Note: the PDK is modified. The flow below ran on IHP SG13G2 with a modified .lib file, in which the cells' delays, pin capacitances and power were randomly rescaled. The results are therefore not those of the original IHP SG13G2. The other PDK files (.lef, .gds, wire RC) are unchanged.

### config.mk
export PLATFORM = ihp-sg13g2
export DESIGN_NAME = data_ram_arbiter
export DESIGN_NICKNAME = d
export VERILOG_FILES = /design/src/rtl/data_ram_arbiter.sv
export SDC_FILE = /design/constraint.sdc
export NUM_CORES = 1
export LEC_CHECK = 0
export BUFFER_PORTS_ARGS = -buffer_cell sg13g2_buf_1
export CAP_MARGIN = 40
export CORE_MARGIN = 20
export CORE_UTILIZATION = 49
export CTS_CLUSTER_SIZE = 8
export DETAILED_ROUTE_END_ITERATION = 10
export GPL_ROUTABILITY_DRIVEN = 0
export LIB_FILES = /design/modified/sg13g2_stdcell_typ_1p20V_25C.lib
export PLACE_DENSITY = 0.83
export SYNTH_ARGS = -nofsm -noshare
export SYNTH_HDL_FRONTEND = slang
export SYNTH_SLANG_ARGS = --single-unit
### constraint.sdc
create_clock -name clk -period 2.1 [get_ports clk]
set_clock_uncertainty 0.05 [all_clocks]
set_input_delay 0 -clock clk [delete_from_list [all_inputs] [get_ports clk]]
set_output_delay 0 -clock clk [all_outputs]
set_load 0.005 [all_outputs]
### src/rtl/data_ram_arbiter.sv
// Round-robin arbiter and sequencer sharing one combinationally read single-port RAM
// between the MEM stage (port 0) and a bus/DMA master (port 1).
module data_ram_arbiter #(
  parameter int ADDR_W = 12,
  parameter int DATA_W = 32
) (
  input  logic              clk,
  input  logic              rst_n,
  input  logic              m0_req,
  input  logic              m0_we,
  input  logic [ADDR_W-1:0] m0_addr,
  input  logic [DATA_W-1:0] m0_wdata,
  output logic              m0_rdy,
  output logic [DATA_W-1:0] m0_rdata,
  input  logic              m1_req,
  input  logic              m1_we,
  input  logic [ADDR_W-1:0] m1_addr,
  input  logic [DATA_W-1:0] m1_wdata,
  output logic              m1_rdy,
  output logic [DATA_W-1:0] m1_rdata,
  output logic              ram_we,
  output logic [ADDR_W-1:0] ram_addr,
  output logic [DATA_W-1:0] ram_wdata,
  input  logic [DATA_W-1:0] ram_rdata
);

  typedef enum logic [1:0] {
    IDLE   = 2'd0,
    ACCESS = 2'd1,
    RESP   = 2'd2
  } state_t;

  state_t state, state_nxt;
  logic   owner;      // port currently holding the RAM
  logic   last;       // port granted most recently
  logic   grant;
  logic   grant_port;

  // NOTE: every signal written here gets a default first, so no path can
  // leave one unassigned and infer a latch.
  always_comb begin
    state_nxt  = state;
    grant      = 1'b0;
    grant_port = 1'b0;
    unique case (state)
      IDLE: begin
        if (m0_req || m1_req) begin
          grant      = 1'b1;
          grant_port = (m0_req && m1_req) ? ~last : m1_req;
          state_nxt  = ACCESS;
        end
      end
      ACCESS: state_nxt = RESP;
      RESP: begin
        // The owner's own request is ignored here; only the other port may be granted.
        if (owner ? m0_req : m1_req) begin
          grant      = 1'b1;
          grant_port = ~owner;
          state_nxt  = ACCESS;
        end else begin
          state_nxt = IDLE;
        end
      end
      default: state_nxt = IDLE;
    endcase
  end

  // NOTE: sequential state uses non-blocking assignments so every register
  // samples the pre-edge values regardless of statement order.
  always_ff @(posedge clk or negedge rst_n) begin
    if (!rst_n) begin
      state     <= IDLE;
      owner     <= 1'b0;
      last      <= 1'b1;
      ram_we    <= 1'b0;
      ram_addr  <= '0;
      ram_wdata <= '0;
      m0_rdy    <= 1'b0;
      m1_rdy    <= 1'b0;
      m0_rdata  <= '0;
      m1_rdata  <= '0;
    end else begin
      state  <= state_nxt;
      m0_rdy <= 1'b0;
      m1_rdy <= 1'b0;
      if (grant) begin
        owner     <= grant_port;
        last      <= grant_port;
        ram_we    <= grant_port ? m1_we    : m0_we;
        ram_addr  <= grant_port ? m1_addr  : m0_addr;
        ram_wdata <= grant_port ? m1_wdata : m0_wdata;
      end
      if (state == ACCESS) begin
        // The write pulse lasts exactly the ACCESS cycle; the RAM writes on level.
        ram_we <= 1'b0;
        if (owner) m1_rdy <= 1'b1;
        else       m0_rdy <= 1'b1;
        if (!ram_we) begin
          if (owner) m1_rdata <= ram_rdata;
          else       m0_rdata <= ram_rdata;
        end
      end
    end
  end

endmodule

### ihp-sg13g2_excerpts/config.mk
# From ihp-sg13g2/config.mk (excerpt)
# A value set with ?= is a default, which the design's own settings replace.
export DONT_USE_CELLS += \
sg13g2_lgcp_1 \
sg13g2_sighold \
sg13g2_slgcp_1 \
sg13g2_dfrbp_2
export CORE_MARGIN ?= 17.5
export PLACE_DENSITY ?= 0.65
export MIN_ROUTING_LAYER    ?= Metal2
export MAX_ROUTING_LAYER    ?= Metal5
### ihp-sg13g2_excerpts/tech.lef
# From ihp-sg13g2/lef/sg13g2_tech.lef (excerpt)
LAYER Metal2
  TYPE ROUTING ;
  DIRECTION VERTICAL ;
  PITCH 0.48 ;
  WIDTH 0.20 ;
END Metal2
LAYER Metal3
  TYPE ROUTING ;
  DIRECTION HORIZONTAL ;
  PITCH 0.42 ;
  WIDTH 0.20 ;
END Metal3
LAYER Metal4
  TYPE ROUTING ;
  DIRECTION VERTICAL ;
  PITCH 0.48 ;
  WIDTH 0.20 ;
END Metal4
LAYER Metal5
  TYPE ROUTING ;
  DIRECTION HORIZONTAL ;
  PITCH 0.42 ;
  WIDTH 0.20 ;
END Metal5
# From ihp-sg13g2/lef/sg13g2_stdcell.lef (excerpt)
SITE CoreSite
  CLASS CORE ;
  SIZE 0.48 BY 3.78 ;
END CoreSite
### ihp-sg13g2_excerpts/setRC.tcl
# From ihp-sg13g2/setRC.tcl (excerpt)
# kohm/um and pF/um, for estimates until the routed wires are extracted.
set_layer_rc -layer Metal2 -resistance 2.53519E-03 -capacitance 1.69121E-04
set_layer_rc -layer Metal3 -resistance 1.54329E-03 -capacitance 1.82832E-04
set_layer_rc -layer Metal4 -resistance 6.31424E-04 -capacitance 1.66454E-04
set_layer_rc -layer Metal5 -resistance 6.84051E-04 -capacitance 8.57431E-05
set_wire_rc -signal -resistance 2.07259E-03 -capacitance 1.73072E-04
set_wire_rc -clock -resistance 2.48603E-03 -capacitance 1.44812E-04
### ihp-sg13g2_excerpts/modified/cells.lib
/* modified .lib: these are not the original PDK's values */
/* An excerpt, not the whole library; the values are the modified ones that the flow read. It holds,
   for a selection of cell families, the type with the most total area after synthesis of run 1.
   Some cells of the worst setup path after layout of run 1 are included. Some of that path's arcs
   have their delay table, with only the index points near the path's slews and loads. Of an arc's
   conditions, only those that set its delay on the path are kept. The other tables are samples, cut
   to their first index points. Other cells, attributes and tables are omitted. */
/* /design/modified/sg13g2_stdcell_typ_1p20V_25C.lib (modified) */
library (sg13g2_stdcell_typ_1p20V_25C) {
  delay_model : table_lookup;
  capacitive_load_unit (1,pf);
  leakage_power_unit : "1pW";
  time_unit : "1ns";
  voltage_unit : "1V";
  nom_voltage : 1.2;
  power_lut_template (POWER_7x7ds1) {
    variable_1 : input_transition_time;
    variable_2 : total_output_net_capacitance;
  }
  lu_table_template (TIMING_DELAY_7x7ds1) {
    variable_1 : input_net_transition;
    variable_2 : total_output_net_capacitance;
  }
  power_lut_template (passive_POWER_7x1ds1) {
    variable_1 : input_transition_time;
  }
  cell (sg13g2_a221oi_1) {
    area : 14.5152;
    cell_leakage_power : 179.956;
    pin (Y) {
      direction : "output";
      function : "!((A1*A2)+(B1*B2)+C1)";
      timing () {
        related_pin : "B2";
        timing_sense : negative_unate;
        timing_type : combinational;
        when : "(A1 * !A2 * B1 * !C1)";
        cell_rise (TIMING_DELAY_7x7ds1) {
          index_1 ("0.0186, 0.0966");
          index_2 ("0.001, 0.0234");
          values ( \
            "0.152417, 0.435798", \
            "0.193499, 0.479378" \
          );
        }
      }
    }
    pin (A1) {
      direction : "input";
      capacitance : 0.00287755;
      rise_capacitance : 0.00285301;
      fall_capacitance : 0.00290209;
    }
    pin (A2) {
      direction : "input";
      capacitance : 0.0029124;
      rise_capacitance : 0.00295924;
      fall_capacitance : 0.00286556;
    }
    pin (B1) {
      direction : "input";
      capacitance : 0.00283679;
      rise_capacitance : 0.00282872;
      fall_capacitance : 0.00284486;
    }
    pin (B2) {
      direction : "input";
      capacitance : 0.00292997;
      rise_capacitance : 0.00299269;
      fall_capacitance : 0.00286726;
    }
    pin (C1) {
      direction : "input";
      capacitance : 0.00277022;
      rise_capacitance : 0.00284537;
      fall_capacitance : 0.00269508;
    }
  }
  cell (sg13g2_and2_1) {
    area : 9.072;
    cell_leakage_power : 156.875;
    pin (X) {
      direction : "output";
      function : "(A*B)";
      timing () {
        related_pin : "A";
        timing_sense : positive_unate;
        timing_type : combinational;
        cell_rise (TIMING_DELAY_7x7ds1) {
          index_1 ("0.0186, 0.0966, 0.174");
          index_2 ("0.001, 0.0234");
          values ( \
            "0.0543639, 0.110767", \
            "0.0807595, 0.137961", \
            "0.098081, 0.15596" \
          );
        }
      }
    }
    pin (A) {
      direction : "input";
      capacitance : 0.00185607;
      rise_capacitance : 0.00185739;
      fall_capacitance : 0.00185474;
    }
    pin (B) {
      direction : "input";
      capacitance : 0.00185137;
      rise_capacitance : 0.00189033;
      fall_capacitance : 0.0018124;
    }
  }
  cell (sg13g2_buf_2) {
    area : 9.072;
    cell_leakage_power : 156.129;
    pin (X) {
      direction : "output";
      function : "A";
      timing () {
        related_pin : "A";
        timing_sense : positive_unate;
        timing_type : combinational;
        cell_rise (TIMING_DELAY_7x7ds1) {
          index_1 ("0.0966, 0.174, 0.3294, 0.6408");
          index_2 ("0.001, 0.0468");
          values ( \
            "0.126236, 0.222376", \
            "0.15894, 0.257079", \
            "0.206269, 0.310118", \
            "0.271265, 0.388461" \
          );
        }
      }
      internal_power () {
        related_pin : "A";
        rise_power (POWER_7x7ds1) {
          index_1 ("0.0186, 0.0966");
          index_2 ("0.001, 0.0468");
          values ( \
            "0.00932501, 0.0102713", \
            "0.00907086, 0.00977702" \
          );
        }
      }
    }
    pin (A) {
      direction : "input";
      capacitance : 0.00269784;
      rise_capacitance : 0.00274289;
      fall_capacitance : 0.00265279;
    }
  }
  cell (sg13g2_buf_4) {
    area : 14.5152;
    pin (X) {
      direction : "output";
      function : "A";
      timing () {
        related_pin : "A";
        timing_sense : positive_unate;
        timing_type : combinational;
        cell_rise (TIMING_DELAY_7x7ds1) {
          index_1 ("0.0186, 0.0966");
          index_2 ("0.001, 0.0936");
          values ( \
            "0.0956646, 0.197737", \
            "0.151959, 0.255628" \
          );
        }
      }
    }
    pin (A) {
      direction : "input";
      capacitance : 0.00381321;
      rise_capacitance : 0.00397498;
      fall_capacitance : 0.00365146;
    }
  }
  cell (sg13g2_dfrbpq_1) {
    area : 48.9888;
    cell_leakage_power : 587.093;
    pin (Q) {
      direction : "output";
      function : "IQ";
    }
    pin (CLK) {
      direction : "input";
      capacitance : 0.00207726;
      rise_capacitance : 0.00222701;
      fall_capacitance : 0.00190255;
      internal_power () {
        rise_power (passive_POWER_7x1ds1) {
          index_1 ("0.0186, 0.0966");
          values ( \
            "0.00916884, 0.00884821" \
          );
        }
      }
    }
    pin (D) {
      direction : "input";
      capacitance : 0.00106471;
      rise_capacitance : 0.00105715;
      fall_capacitance : 0.00107229;
    }
    pin (RESET_B) {
      direction : "input";
      capacitance : 0.00381499;
      rise_capacitance : 0.00382244;
      fall_capacitance : 0.00380879;
    }
    ff (IQ,IQN) {
      clear : "RESET_B'";
      clocked_on : "CLK";
      next_state : "D";
    }
  }
  cell (sg13g2_dfrbpq_2) {
    area : 50.8032;
    pin (Q) {
      direction : "output";
      function : "IQ";
      timing () {
        related_pin : "CLK";
        timing_sense : non_unate;
        timing_type : rising_edge;
        cell_rise (TIMING_DELAY_7x7ds1) {
          index_1 ("0.0186, 0.0966, 0.174");
          index_2 ("0.001, 0.0468");
          values ( \
            "0.209349, 0.299056", \
            "0.256285, 0.345981", \
            "0.288394, 0.37807" \
          );
        }
      }
    }
    pin (CLK) {
      direction : "input";
      capacitance : 0.00208429;
      rise_capacitance : 0.0022343;
      fall_capacitance : 0.00190928;
    }
    pin (D) {
      direction : "input";
      capacitance : 0.00106746;
      rise_capacitance : 0.00106;
      fall_capacitance : 0.00107493;
    }
    pin (RESET_B) {
      direction : "input";
      capacitance : 0.00384804;
      rise_capacitance : 0.00385581;
      fall_capacitance : 0.00384157;
    }
    ff (IQ,IQN) {
      clear : "RESET_B'";
      clocked_on : "CLK";
      next_state : "D";
    }
  }
  cell (sg13g2_dlygate4sd3_1) {
    area : 16.3296;
    pin (X) {
      direction : "output";
      function : "A";
      timing () {
        related_pin : "A";
        timing_sense : positive_unate;
        timing_type : combinational;
        cell_fall (TIMING_DELAY_7x7ds1) {
          index_1 ("0.0186, 0.0966");
          index_2 ("0.001, 0.0234");
          values ( \
            "0.484556, 0.59002", \
            "0.542801, 0.648234" \
          );
        }
      }
    }
    pin (A) {
      direction : "input";
      capacitance : 0.0015468;
      rise_capacitance : 0.00152765;
      fall_capacitance : 0.00156596;
    }
  }
  cell (sg13g2_inv_1) {
    area : 5.4432;
    cell_leakage_power : 57.3329;
    pin (Y) {
      direction : "output";
      function : "!(A)";
      timing () {
        related_pin : "A";
        timing_sense : negative_unate;
        timing_type : combinational;
        cell_rise (TIMING_DELAY_7x7ds1) {
          index_1 ("0.0186, 0.0966");
          index_2 ("0.001, 0.0234, 0.039");
          values ( \
            "0.0257059, 0.106121, 0.160171", \
            "0.0497917, 0.159224, 0.215427" \
          );
        }
      }
    }
    pin (A) {
      direction : "input";
      capacitance : 0.00235131;
      rise_capacitance : 0.00239374;
      fall_capacitance : 0.00230888;
    }
  }
  cell (sg13g2_mux2_1) {
    area : 18.144;
    cell_leakage_power : 298.07;
    pin (X) {
      direction : "output";
      function : "(!S*A0)+(S*A1)";
      timing () {
        related_pin : "S";
        timing_sense : negative_unate;
        timing_type : combinational;
        when : "(A0 * !A1)";
        cell_fall (TIMING_DELAY_7x7ds1) {
          index_1 ("0.0966, 0.174");
          index_2 ("0.001, 0.0234");
          values ( \
            "0.141033, 0.195158", \
            "0.158478, 0.212505" \
          );
        }
      }
      internal_power () {
        related_pin : "S";
        rise_power (POWER_7x7ds1) {
          index_1 ("0.0186, 0.0966, 0.174");
          index_2 ("0.001, 0.0234");
          values ( \
            "0.00526453, 0.00548527", \
            "0.00521155, 0.0054211", \
            "0.00519345, 0.00536194" \
          );
        }
      }
    }
    pin (A0) {
      direction : "input";
      capacitance : 0.00308641;
      rise_capacitance : 0.00313354;
      fall_capacitance : 0.00303927;
    }
    pin (A1) {
      direction : "input";
      capacitance : 0.00320192;
      rise_capacitance : 0.00324886;
      fall_capacitance : 0.00315498;
    }
    pin (S) {
      direction : "input";
      capacitance : 0.00560584;
      rise_capacitance : 0.00565721;
      fall_capacitance : 0.00555447;
    }
  }
  cell (sg13g2_nand2_1) {
    area : 7.2576;
    cell_leakage_power : 81.2456;
    pin (Y) {
      direction : "output";
      function : "!(A*B)";
      timing () {
        related_pin : "A";
        timing_sense : negative_unate;
        timing_type : combinational;
        cell_rise (TIMING_DELAY_7x7ds1) {
          index_1 ("0.0186, 0.0966");
          index_2 ("0.001, 0.0234");
          values ( \
            "0.0209006, 0.0799115", \
            "0.0402092, 0.119152" \
          );
        }
      }
    }
    pin (A) {
      direction : "input";
      capacitance : 0.00282821;
      rise_capacitance : 0.00286909;
      fall_capacitance : 0.00278734;
    }
    pin (B) {
      direction : "input";
      capacitance : 0.00291856;
      rise_capacitance : 0.00303411;
      fall_capacitance : 0.002803;
    }
  }
  cell (sg13g2_nor2_1) {
    area : 7.2576;
    cell_leakage_power : 55.5587;
    pin (Y) {
      direction : "output";
      function : "!(A+B)";
      timing () {
        related_pin : "B";
        timing_sense : negative_unate;
        timing_type : combinational;
        cell_fall (TIMING_DELAY_7x7ds1) {
          index_1 ("0.0186, 0.0966, 0.174");
          index_2 ("0.001, 0.0234");
          values ( \
            "0.0298366, 0.100287", \
            "0.0587472, 0.162902", \
            "0.0741793, 0.209654" \
          );
        }
      }
    }
    pin (A) {
      direction : "input";
      capacitance : 0.00264539;
      rise_capacitance : 0.0026206;
      fall_capacitance : 0.00267019;
    }
    pin (B) {
      direction : "input";
      capacitance : 0.00253958;
      rise_capacitance : 0.00260371;
      fall_capacitance : 0.00247545;
    }
  }
}
# results with the modified .lib
=== After elaboration in Yosys (flattened, before gate mapping) ===
Index checks and enable logic that the tools add are counted.

* Equality and inequality tests: 3
* Muxes and demuxes: 20
* Bitwise logic cells: 3
* Reductions and logical operators: 6

{| class="wikitable"
|+ Operators by type and width
! kind !! count
|-
| $mux W32 || 1
|-
| $mux W1 || 14
|-
| $mux W12 || 1
|-
| $pmux W2 S3 || 1
|-
| $reduce_and A3 Y1 || 2
|-
| $pmux W1 S2 || 2
|-
| $not A1 Y1 || 3
|-
| $eq A2 B1 Y1 const B || 1
|-
| $eq A2 B2 Y1 const B || 1
|-
| $logic_not A2 Y1 || 1
|-
| $mux W2 || 1
|-
| $ne A2 B2 Y1 const B || 1
|-
| $reduce_bool A2 Y1 || 1
|-
| $logic_and A1 B1 Y1 || 1
|-
| $logic_or A1 B1 Y1 || 1
|}

* Register bits after elaboration: 115
* Input bits: 126
* Output and inout port bits: 111
* Logic and storage cells: 42

=== Logic depth before layout (Yosys ltp) ===
Gate-level depths: netlist of run 1.

* Depth in word-level cells: 7
* Gate-level depth with buffers: 8
* Depth with buffers taken out: 6

=== Worst setup path after synthesis of run 1 ===
No wires, ideal clock.

* Path type: reg2reg
* Start: reg owner
* End: reg ram_addr[0]
* Arrival time: 1.213 ns
* Required time: 1.901 ns
* Setup slack: 0.687 ns
* Cell stages (with the launch flop): 6
* Cell sequence: dfrbpq_1 a221oi_1 buf_2 buf_8 mux2_1 mux2_1

* Word-level cells in the longest chain between the ends: 4

{| class="wikitable"
|+ RTL lines
! what !! line !! RTL
|-
| start, declared || 34 || <nowiki>logic owner;</nowiki>
|-
| start signal, assigned || 87 || <nowiki>owner <= grant_port;</nowiki>
|-
| $mux W1 or $not A1 Y1 (tied branches) || - ||
|-
| $mux W1 || 56 || <nowiki>if (owner ? m0_req : m1_req) begin</nowiki>
|-
| $pmux W1 S2 || 45 || <nowiki>unique case (state)</nowiki>
|-
| $mux W12 || 90 || <nowiki>ram_addr <= grant_port ? m1_addr : m0_addr;</nowiki>
|-
| end signal, assigned || 90 ||
|-
| end, declared || 22 || <nowiki>output logic [ADDR_W-1:0] ram_addr,</nowiki>
|}

Several ways; a longest one is shown, not always the timed one.
A chain may end at the register's enable or synchronous reset.

=== Worst setup path after layout of run 1 ===
* Start: reg state[1]
* End: reg ram_wdata[24]

* Word-level cells in the longest chain between the ends: 3

{| class="wikitable"
|+ RTL lines
! what !! line !! RTL
|-
| start, declared || 33 || <nowiki>state_t state, state_nxt;</nowiki>
|-
| start signal, assigned || 83 || <nowiki>state <= state_nxt;</nowiki>
|-
| $eq A2 B2 Y1 or $logic_not A2 Y1 (tied branches) || 45 ||
|-
| $pmux W1 S2 || 45 ||
|-
| $mux W32 || 91 || <nowiki>ram_wdata <= grant_port ? m1_wdata : m0_wdata;</nowiki>
|-
| end signal, assigned || 91 ||
|-
| end, declared || 23 || <nowiki>output logic [DATA_W-1:0] ram_wdata,</nowiki>
|}

Several ways; a longest one is shown, not always the timed one.

=== The excerpt's cells in the synthesized netlist of run 1 ===
{| class="wikitable"
|+ Instances and area
! library cell !! count !! area of all instances (sq um)
|-
| dfrbpq_1 || 115 || 5633.7
|-
| mux2_1 || 153 || 2776.0
|-
| buf_2 || 9 || 81.6
|-
| a221oi_1 || 2 || 29.0
|-
| nor2_1 || 4 || 29.0
|-
| inv_1 || 5 || 27.2
|-
| nand2_1 || 3 || 21.8
|-
| and2_1 || 1 || 9.1
|-
| types not in the excerpt (9) || 16 || 190.5
|-
| total || 308 || 8798.0
|}

=== Worst setup path after layout of run 1, arc by arc ===
With extracted wires. A load is pins plus wire; the timer also models wire resistance, so a delay can differ from the table's value at that load.

* Path type: reg2reg
* Clock arrival at the launching flip-flop: 0.5995 ns

{| class="wikitable"
|+ Arcs
! library cell !! timing arc !! transitions !! wire delay to the input (ns) !! slew at the input (ns) !! load (pF) !! cell delay (ns)
|-
| dfrbpq_2 || CLK->Q || rise->rise || 0.0000 || 0.0471 || 0.0157 || 0.2553
|-
| nor2_1 || B->Y || rise->fall || 0.0002 || 0.0561 || 0.0042 || 0.0562
|-
| a221oi_1 || B2->Y || fall->rise || 0.0000 || 0.0377 || 0.0120 || 0.3012
|-
| buf_2 || A->X || rise->rise || 0.0001 || 0.2969 || 0.0235 || 0.2466
|-
| buf_4 || A->X || rise->rise || 0.0003 || 0.0880 || 0.0593 || 0.2100
|-
| mux2_1 || S->X || rise->fall || 0.0015 || 0.1012 || 0.0087 || 0.1607
|-
| dlygate4sd3_1 || A->X || fall->fall || 0.0002 || 0.0412 || 0.0119 || 0.5526
|-
| mux2_1 || A1->X || fall->fall || 0.0002 || 0.0858 || 0.0046 || 0.1119
|}

* Arrival time: 2.4966 ns
* Required time: 2.5082 ns
* Setup slack: 0.0116 ns

# results with the modified .lib
==> metrics.md, run 1 <==
| Metric | Value |
|---|---|
| Residual DRC | 0 |
| TNS Setup | 0 ns |
| Post-route setup slack | 0.0116 ns |
| Congestion Overflow GR | 0 |
| Root Driver | buf_4 |
| Int Pwr | 6.18 mW |
| Clock slew at reported path FFs | 0.05 ns |
| Nets@finish | 881 |
| Post-route minimum period | 2.09 ns |
| DR vias | 4,292 |
| Switching power | 2.17 mW |
| Net count after synthesis | 434 |
| Area of the multi-input gates | 2950 um2 |
| Max-fanout violation count | 1 |
| FILL cells | 536 |
| Final hold vios | 0 |
| Seq/Total Area, Yosys | 64.0% |
| Endpoints failing setup | 0 |
| CP max stage cell | dlygate4sd3_1 |
| Maximum VDD drop | 0.00378 V |
| Required @ worst endpoint | 2.51 ns |
| Worst path cell trace | nor2_1, a221oi_1, buf_2, buf_4, mux2_1, dlygate4sd3_1, mux2_1 |
| PwrDens | 605 nW/um2 |
| Cell accounting for the most synthesized area | dfrbpq_1 |
| RSZ-0062 raised after global routing | yes |
| Yosys top cell area share | 64.0% |
| WS Path Type | flip-flop to flip-flop |
| Achievable Freq | 479 MHz |
| Area contributors post-synth | dfrbpq_1 (64%), mux2_1 (32%), buf_2 (0.93%), buf_8 (0.80%), a221oi_1 (0.33%) |
| Area growth, synth to finish | 57.0% |
| Starting Density | 51.3% |
| Rows | 34 |
| Num ports | 237 |
| Die ar. | 30,300 um2 |
| Comb pwr share | 28.8% |
| Post-synthesis cell area | 8800 um2 |
| CP max stage delay | 0.55 ns |
| Final period util | 99.4% |
| CTS tree | done |
| Syn. warnings | 1 |
| CTS H-tree lvls | 5 |
| DRT iter0 DRCs | 236 |
| Fin. max-slew vios | 0 |
| GR Util All Layers | 11.7% |
| Critical path's top delay family | buffers and inverters |
| First-pass GRT wire length | 38,900 um |
| Worst-margin pin slew | 0.623 ns |
| Hold Crit Class | input pin to flip-flop |
| Num CTS Buffers | 49 |
| Ant diodes | 0 |
| PortBufs | 236 |
| Leakage power total | 320 nW |
| DR vias/cell | 5.60 |
| Share of cells above drive strength 1 | 9.27% |
| Dpl ws | 0.301 ns |
| Worst Setup Start Kind | flip-flop |
| Crit path DAT | 2.50 ns |
| Syn avg cell area | 28.6 um2 |
| Num Clock Sinks | 115 |
| Post-Route WL | 26,300 um |
| Well Taps | 0 |
| Clock latency on the worst-skew pair | 0.60 ns |
| Chip width | 174 um |
| Die Ht | 174 um |
| Clock Power Share | 21.4% |
| Seq cells post-synth | 115 |
| CP Buf/Inv Count | 3 |
| Max capacitance violation total | 0 |
| Status | finished with violations |
| Final Core Density | 80.5% |
| DRT antenna net count | 0 |
| Max_slew headroom | 75.1% |
| CP max FO | 7 |
| Largest net degree at the start of global routing | 17 |
| Reg power frac | 49.8% |
| Netlist cell types | 17 |
| Drt wl/cell | 34.3 um |
| Post-synthesis cell count | 308 |
| Most frequent cells in the layout | buf_1 (282), mux2_1 (153), dlygate4sd3_1 (126) |
| Violations in the final reports | max-fanout violations |
| CP most frequent cell | mux2_1 |
| Register area | 5640 um2 |
| Vias in the first global route | 4,721 |
| Hpwl dp | 16,400 um |
| CORE AREA | 17,100 um2 |
| Leading cell type in the layout, fill and taps excluded | buf_1 |
| Initial antenna violation count | 0 |
| Net Sw Frac | 26.0% |
| Fin Hold WS | 0.0760 ns |
| Clock Path Buffers | 3 |
| CP Capture Type | flip-flop |
| TritonRoute pass-1 iters | 4 |
[final timing paths]
check | to | start | cells after the start | slack (ns)
worst max-delay path | ram_wdata[24]$_DFFE_PN0P_ | state[1]$_DFFE_PN0P_ | 7 | 0.01
worst min-delay path | m0_rdata[24]$_DFFE_PN0P_ | ram_rdata[24] | 3 | 0.08
worst max register to register | ram_wdata[24]$_DFFE_PN0P_ | state[1]$_DFFE_PN0P_ | 7 | 0.01
worst min register to register | ram_addr[10]$_DFFE_PN0P_ | ram_addr[10]$_DFFE_PN0P_ | 1 | 0.30
max in group asynchronous | m0_rdata[20]$_DFFE_PN0P_ | rst_n | 5 | 0.88
min in group asynchronous | ram_wdata[12]$_DFFE_PN0P_ | rst_n | 2 | 0.35
[metrics by stage]
| stage | cell area (um2) | instances | total power, mW |
|---|---|---|---|
| after floorplan | 8800 | 308 | 5.08 |
| after global placement | 10700 | 573 | 6.06 |
| after detailed placement | 10700 | 573 | 6.15 |
| after CTS | 13700 | 761 | 8.22 |
| after global routing | 13800 | 766 | 8.79 |
| final | 13800 | 766 | 8.35 |
[synthesized netlist by cell type]
cell type	instances
nand3_1	1
and2_1	1
inv_2	1
dfrbpq_1	115
nand2_1	3
nor2_1	4
buf_1	4
buf_2	9
nand2b_1	2
mux2_1	153
nor3_2	1
a221oi_1	2
inv_1	5
buf_8	3
a21o_1	1
a21oi_1	2
nor2b_1	1
[what timing repair did]
action,CTS,global route
hold endpoints to repair,114,4
endpoints found under the setup margin,0,18
hold buffers,126,4
gates resized for setup,0,8
setup buffers,0,5
[worst register-to-register path, delay by kind of cell (launching register included)]
kind	cells	stage delay, ns
buffers and inverters	3	1.01
AOI/OAI and AO/OA	1	0.30
muxes	2	0.27
DFF	1	0.26
and+or+nand+nor	1	0.06
[area by class of cell]
| type | count | share of cell area [%] |
|---|---|---|
| Multi-Input combinational cell | 171 | 21.3 |
| Inverter | 6 | 0.250 |
| Sequential cell | 115 | 40.8 |
| Timing Repair Buffer | 412 | 30.7 |
| Clock buffer | 62 | 6.88 |
[state kept, by name, summed over array words and instances (netlist names)]
name       count
m1_rdy         1
ram_we         1
owner          1
m0_rdy         1
state          2
m1_rdata      32
m0_rdata      32
ram_addr      12
ram_wdata     32
last           1
[logic make-up (layout without fill, tap and decap cells)]
family | after synthesis | count (layout) | share of synthesized area, %
AND/OR/NAND/NOR | 13 | 13 | 1.28
buffers and inverters | 22 | 480 | 2.45
multiplexers | 153 | 153 | 31.6
flip-flops | 115 | 115 | 64.0
AO/OA/AOI/OAI | 5 | 5 | 0.681
[layer usage]
metal / wire length [um] / global-route usage [%] / up-vias
Metal5: 0 / 0 / -
Metal4: 1090 / 0.699 / 0
Metal3: 11500 / 17.8 / 138
Metal2: 13700 / 29.7 / 2042
Metal1: - / - / 2112
[power by group through the flow]
stage / Clock [mW] / Sequential (mW) / Combinational [mW]
2_1_floorplan: 0 / 4.08 / 0.999
3_3_place_gp: 0 / 4.11 / 1.95
3_5_place_dp: 0 / 4.13 / 2.01
4_1_cts: 1.79 / 4.11 / 2.32
5_1_grt: 1.92 / 4.24 / 2.62
6_report: 1.79 / 4.16 / 2.41
No activity file was read; power rests on OpenSTA's default activity.
==> run 2: changes to the inputs <==
CORE_MARGIN = 22   (was 20)
PLACE_DENSITY = 0.81   (was 0.83)
# results with the modified .lib
==> metrics.md, run 2 (synthesized netlist as in run 1, its figures left out) <==
| Metric | Value |
|---|---|
| Status | finished with violations |
| Total power | 8.26 mW |
| CP max stage cell | dlygate4sd3_1 |
| Ant diodes | 0 |
| Violations in the final reports | max-fanout violations |
| Achievable Freq | 488 MHz |
| Finished Cell Area | 13,800 um2 |
| Chip width | 178 um |
| PortBufs | 236 |
| FILL cells | 620 |
| Post-Route WL | 26,700 um |
| Clock latency on the worst-skew pair | 0.59 ns |
| Fin. max-slew vios | 0 |
| Crit path DAT | 2.46 ns |
| Hold Crit Class | input pin to flip-flop |
| Num ports | 237 |
| Worst-margin pin slew | 0.428 ns |
| Well Taps | 0 |
| Initial antenna violation count | 0 |
| Num Clock Sinks | 115 |
| Largest regs | m0_rdata x32, m1_rdata x32, ram_wdata x32 |
| GR Util All Layers | 11.4% |
| Share of cells above drive strength 1 | 8.59% |
| Leading cell type in the layout, fill and taps excluded | buf_1 |
| Most frequent cells in the layout | buf_1 (286), mux2_1 (153), dlygate4sd3_1 (127) |
| Final period util | 97.5% |
| Clock slew at reported path FFs | 0.05 ns |
| Rows | 35 |
| Max_slew headroom | 82.9% |
| CORE AREA | 17,700 um2 |
| Endpoints failing setup | 0 |
| Leakage power total | 338 nW |
| Non-filler cells, final | 768 |
| Num CTS Buffers | 49 |
| Maximum VDD drop | 0.00848 V |
| WS Path Type | flip-flop to flip-flop |
| Starting Density | 49.8% |
| Placed Area | 10,800 um2 |
| CTS tree | done |
| Clock Path Buffers | 3 |
| Congestion Overflow GR | 0 |
| First-pass GRT wire length | 38,700 um |
| Residual DRC | 0 |
| DRT antenna net count | 0 |
| DR vias/cell | 5.65 |
| DR vias | 4,336 |
| Largest net degree at the start of global routing | 17 |
| Die Ht | 178 um |
| Die ar. | 31,700 um2 |
| CP max stage delay | 0.51 ns |
| DRT iter0 DRCs | 179 |
| Worst Setup Start Kind | flip-flop |
| Final hold vios | 0 |
| Post-route minimum period | 2.05 ns |
| CP most frequent cell | mux2_1 |
| CTS H-tree lvls | 5 |
| TritonRoute pass-1 iters | 4 |
| Drt wl/cell | 34.8 um |
| Max capacitance violation total | 0 |
| Nets@finish | 883 |
| Vias in the first global route | 4,758 |
| Root Driver | buf_4 |
| CP max FO | 4 |
| Hpwl dp | 16,900 um |
| Area growth, synth to finish | 57.0% |
| Worst path cell trace | nor2_1, a221oi_1, buf_4, buf_1, mux2_1, dlygate4sd3_1, mux2_1 |
| PwrDens | 598 nW/um2 |
| Max-fanout violation count | 1 |
| Required @ worst endpoint | 2.51 ns |
| Dpl cells | 577 |
| CP Capture Type | flip-flop |
[run 2: final timing paths]
check	from	to	slack, ns	cells past startpoint
min in group asynchronous	rst_n	ram_addr[4]$_DFFE_PN0P_	0.27	2
max in group asynchronous	rst_n	m0_rdata[30]$_DFFE_PN0P_	0.90	5
min	ram_rdata[10]	m1_rdata[10]$_DFFE_PN0P_	0.07	3
max	state[1]$_DFFE_PN0P_	ram_wdata[14]$_DFFE_PN0P_	0.05	7
min reg2reg	ram_wdata[14]$_DFFE_PN0P_	ram_wdata[14]$_DFFE_PN0P_	0.30	1
max reg2reg	state[1]$_DFFE_PN0P_	ram_wdata[14]$_DFFE_PN0P_	0.05	7
[run 2: through the flow]
step / setup WS, ns / hold WS (ns) / setup TNS (ns) / utilization, %
global route: -0.0104 / 0.0340 / -0.0138 / 78.3
CTS: 0.0335 / 0.0581 / 0 / 78.1
global placement: 0.406 / 0.167 / 0 / 61.0
floorplan: 0.687 / 0.0713 / 0 / -
finish: 0.0516 / 0.0714 / 0 / 78.3
detailed placement: 0.385 / 0.171 / 0 / 61.0
[run 2: layer usage]
layer   global-route usage, %  vias to the layer above  wire [um]
Metal1                      -                     2115          -
Metal4                  0.856                        2       1180
Metal5                      0                        -          4
Metal3                   17.0                      163      11500
Metal2                   29.3                     2056      14000
[run 2: final cells by class]
cell class	instances	area, um2	share of cell area, %
Sequential cell	115	5640	40.8
Timing Repair Buffer	414	4250	30.7
Multi-Input combinational cell	171	2950	21.3
Clock buffer	62	951	6.88
Inverter	6	34.5	0.250
[run 2: power breakdown]
part | switching (mW) | internal (mW)
logic | 1.10 | 1.23
registers | 0.417 | 3.72
clock network | 0.634 | 1.16
total | 2.15 | 6.11
[run 2: critical path, delay by kind of cell, from the launching register on]
kind                   cells  cell delay (ns)
AO/OA/AOI/OAI              1             0.31
AND/OR/NAND/NOR            1             0.07
buffers and inverters      3             0.97
flip-flops                 1             0.26
multiplexers               2             0.24
[run 2: repair_timing]
action | in CTS | in global routing
resized for setup | 0 | 2
hold endpoints to repair | 114 | 0
setup buffers | 0 | 2
endpoints found under the setup margin | 0 | 9
hold buffers | 127 | 0
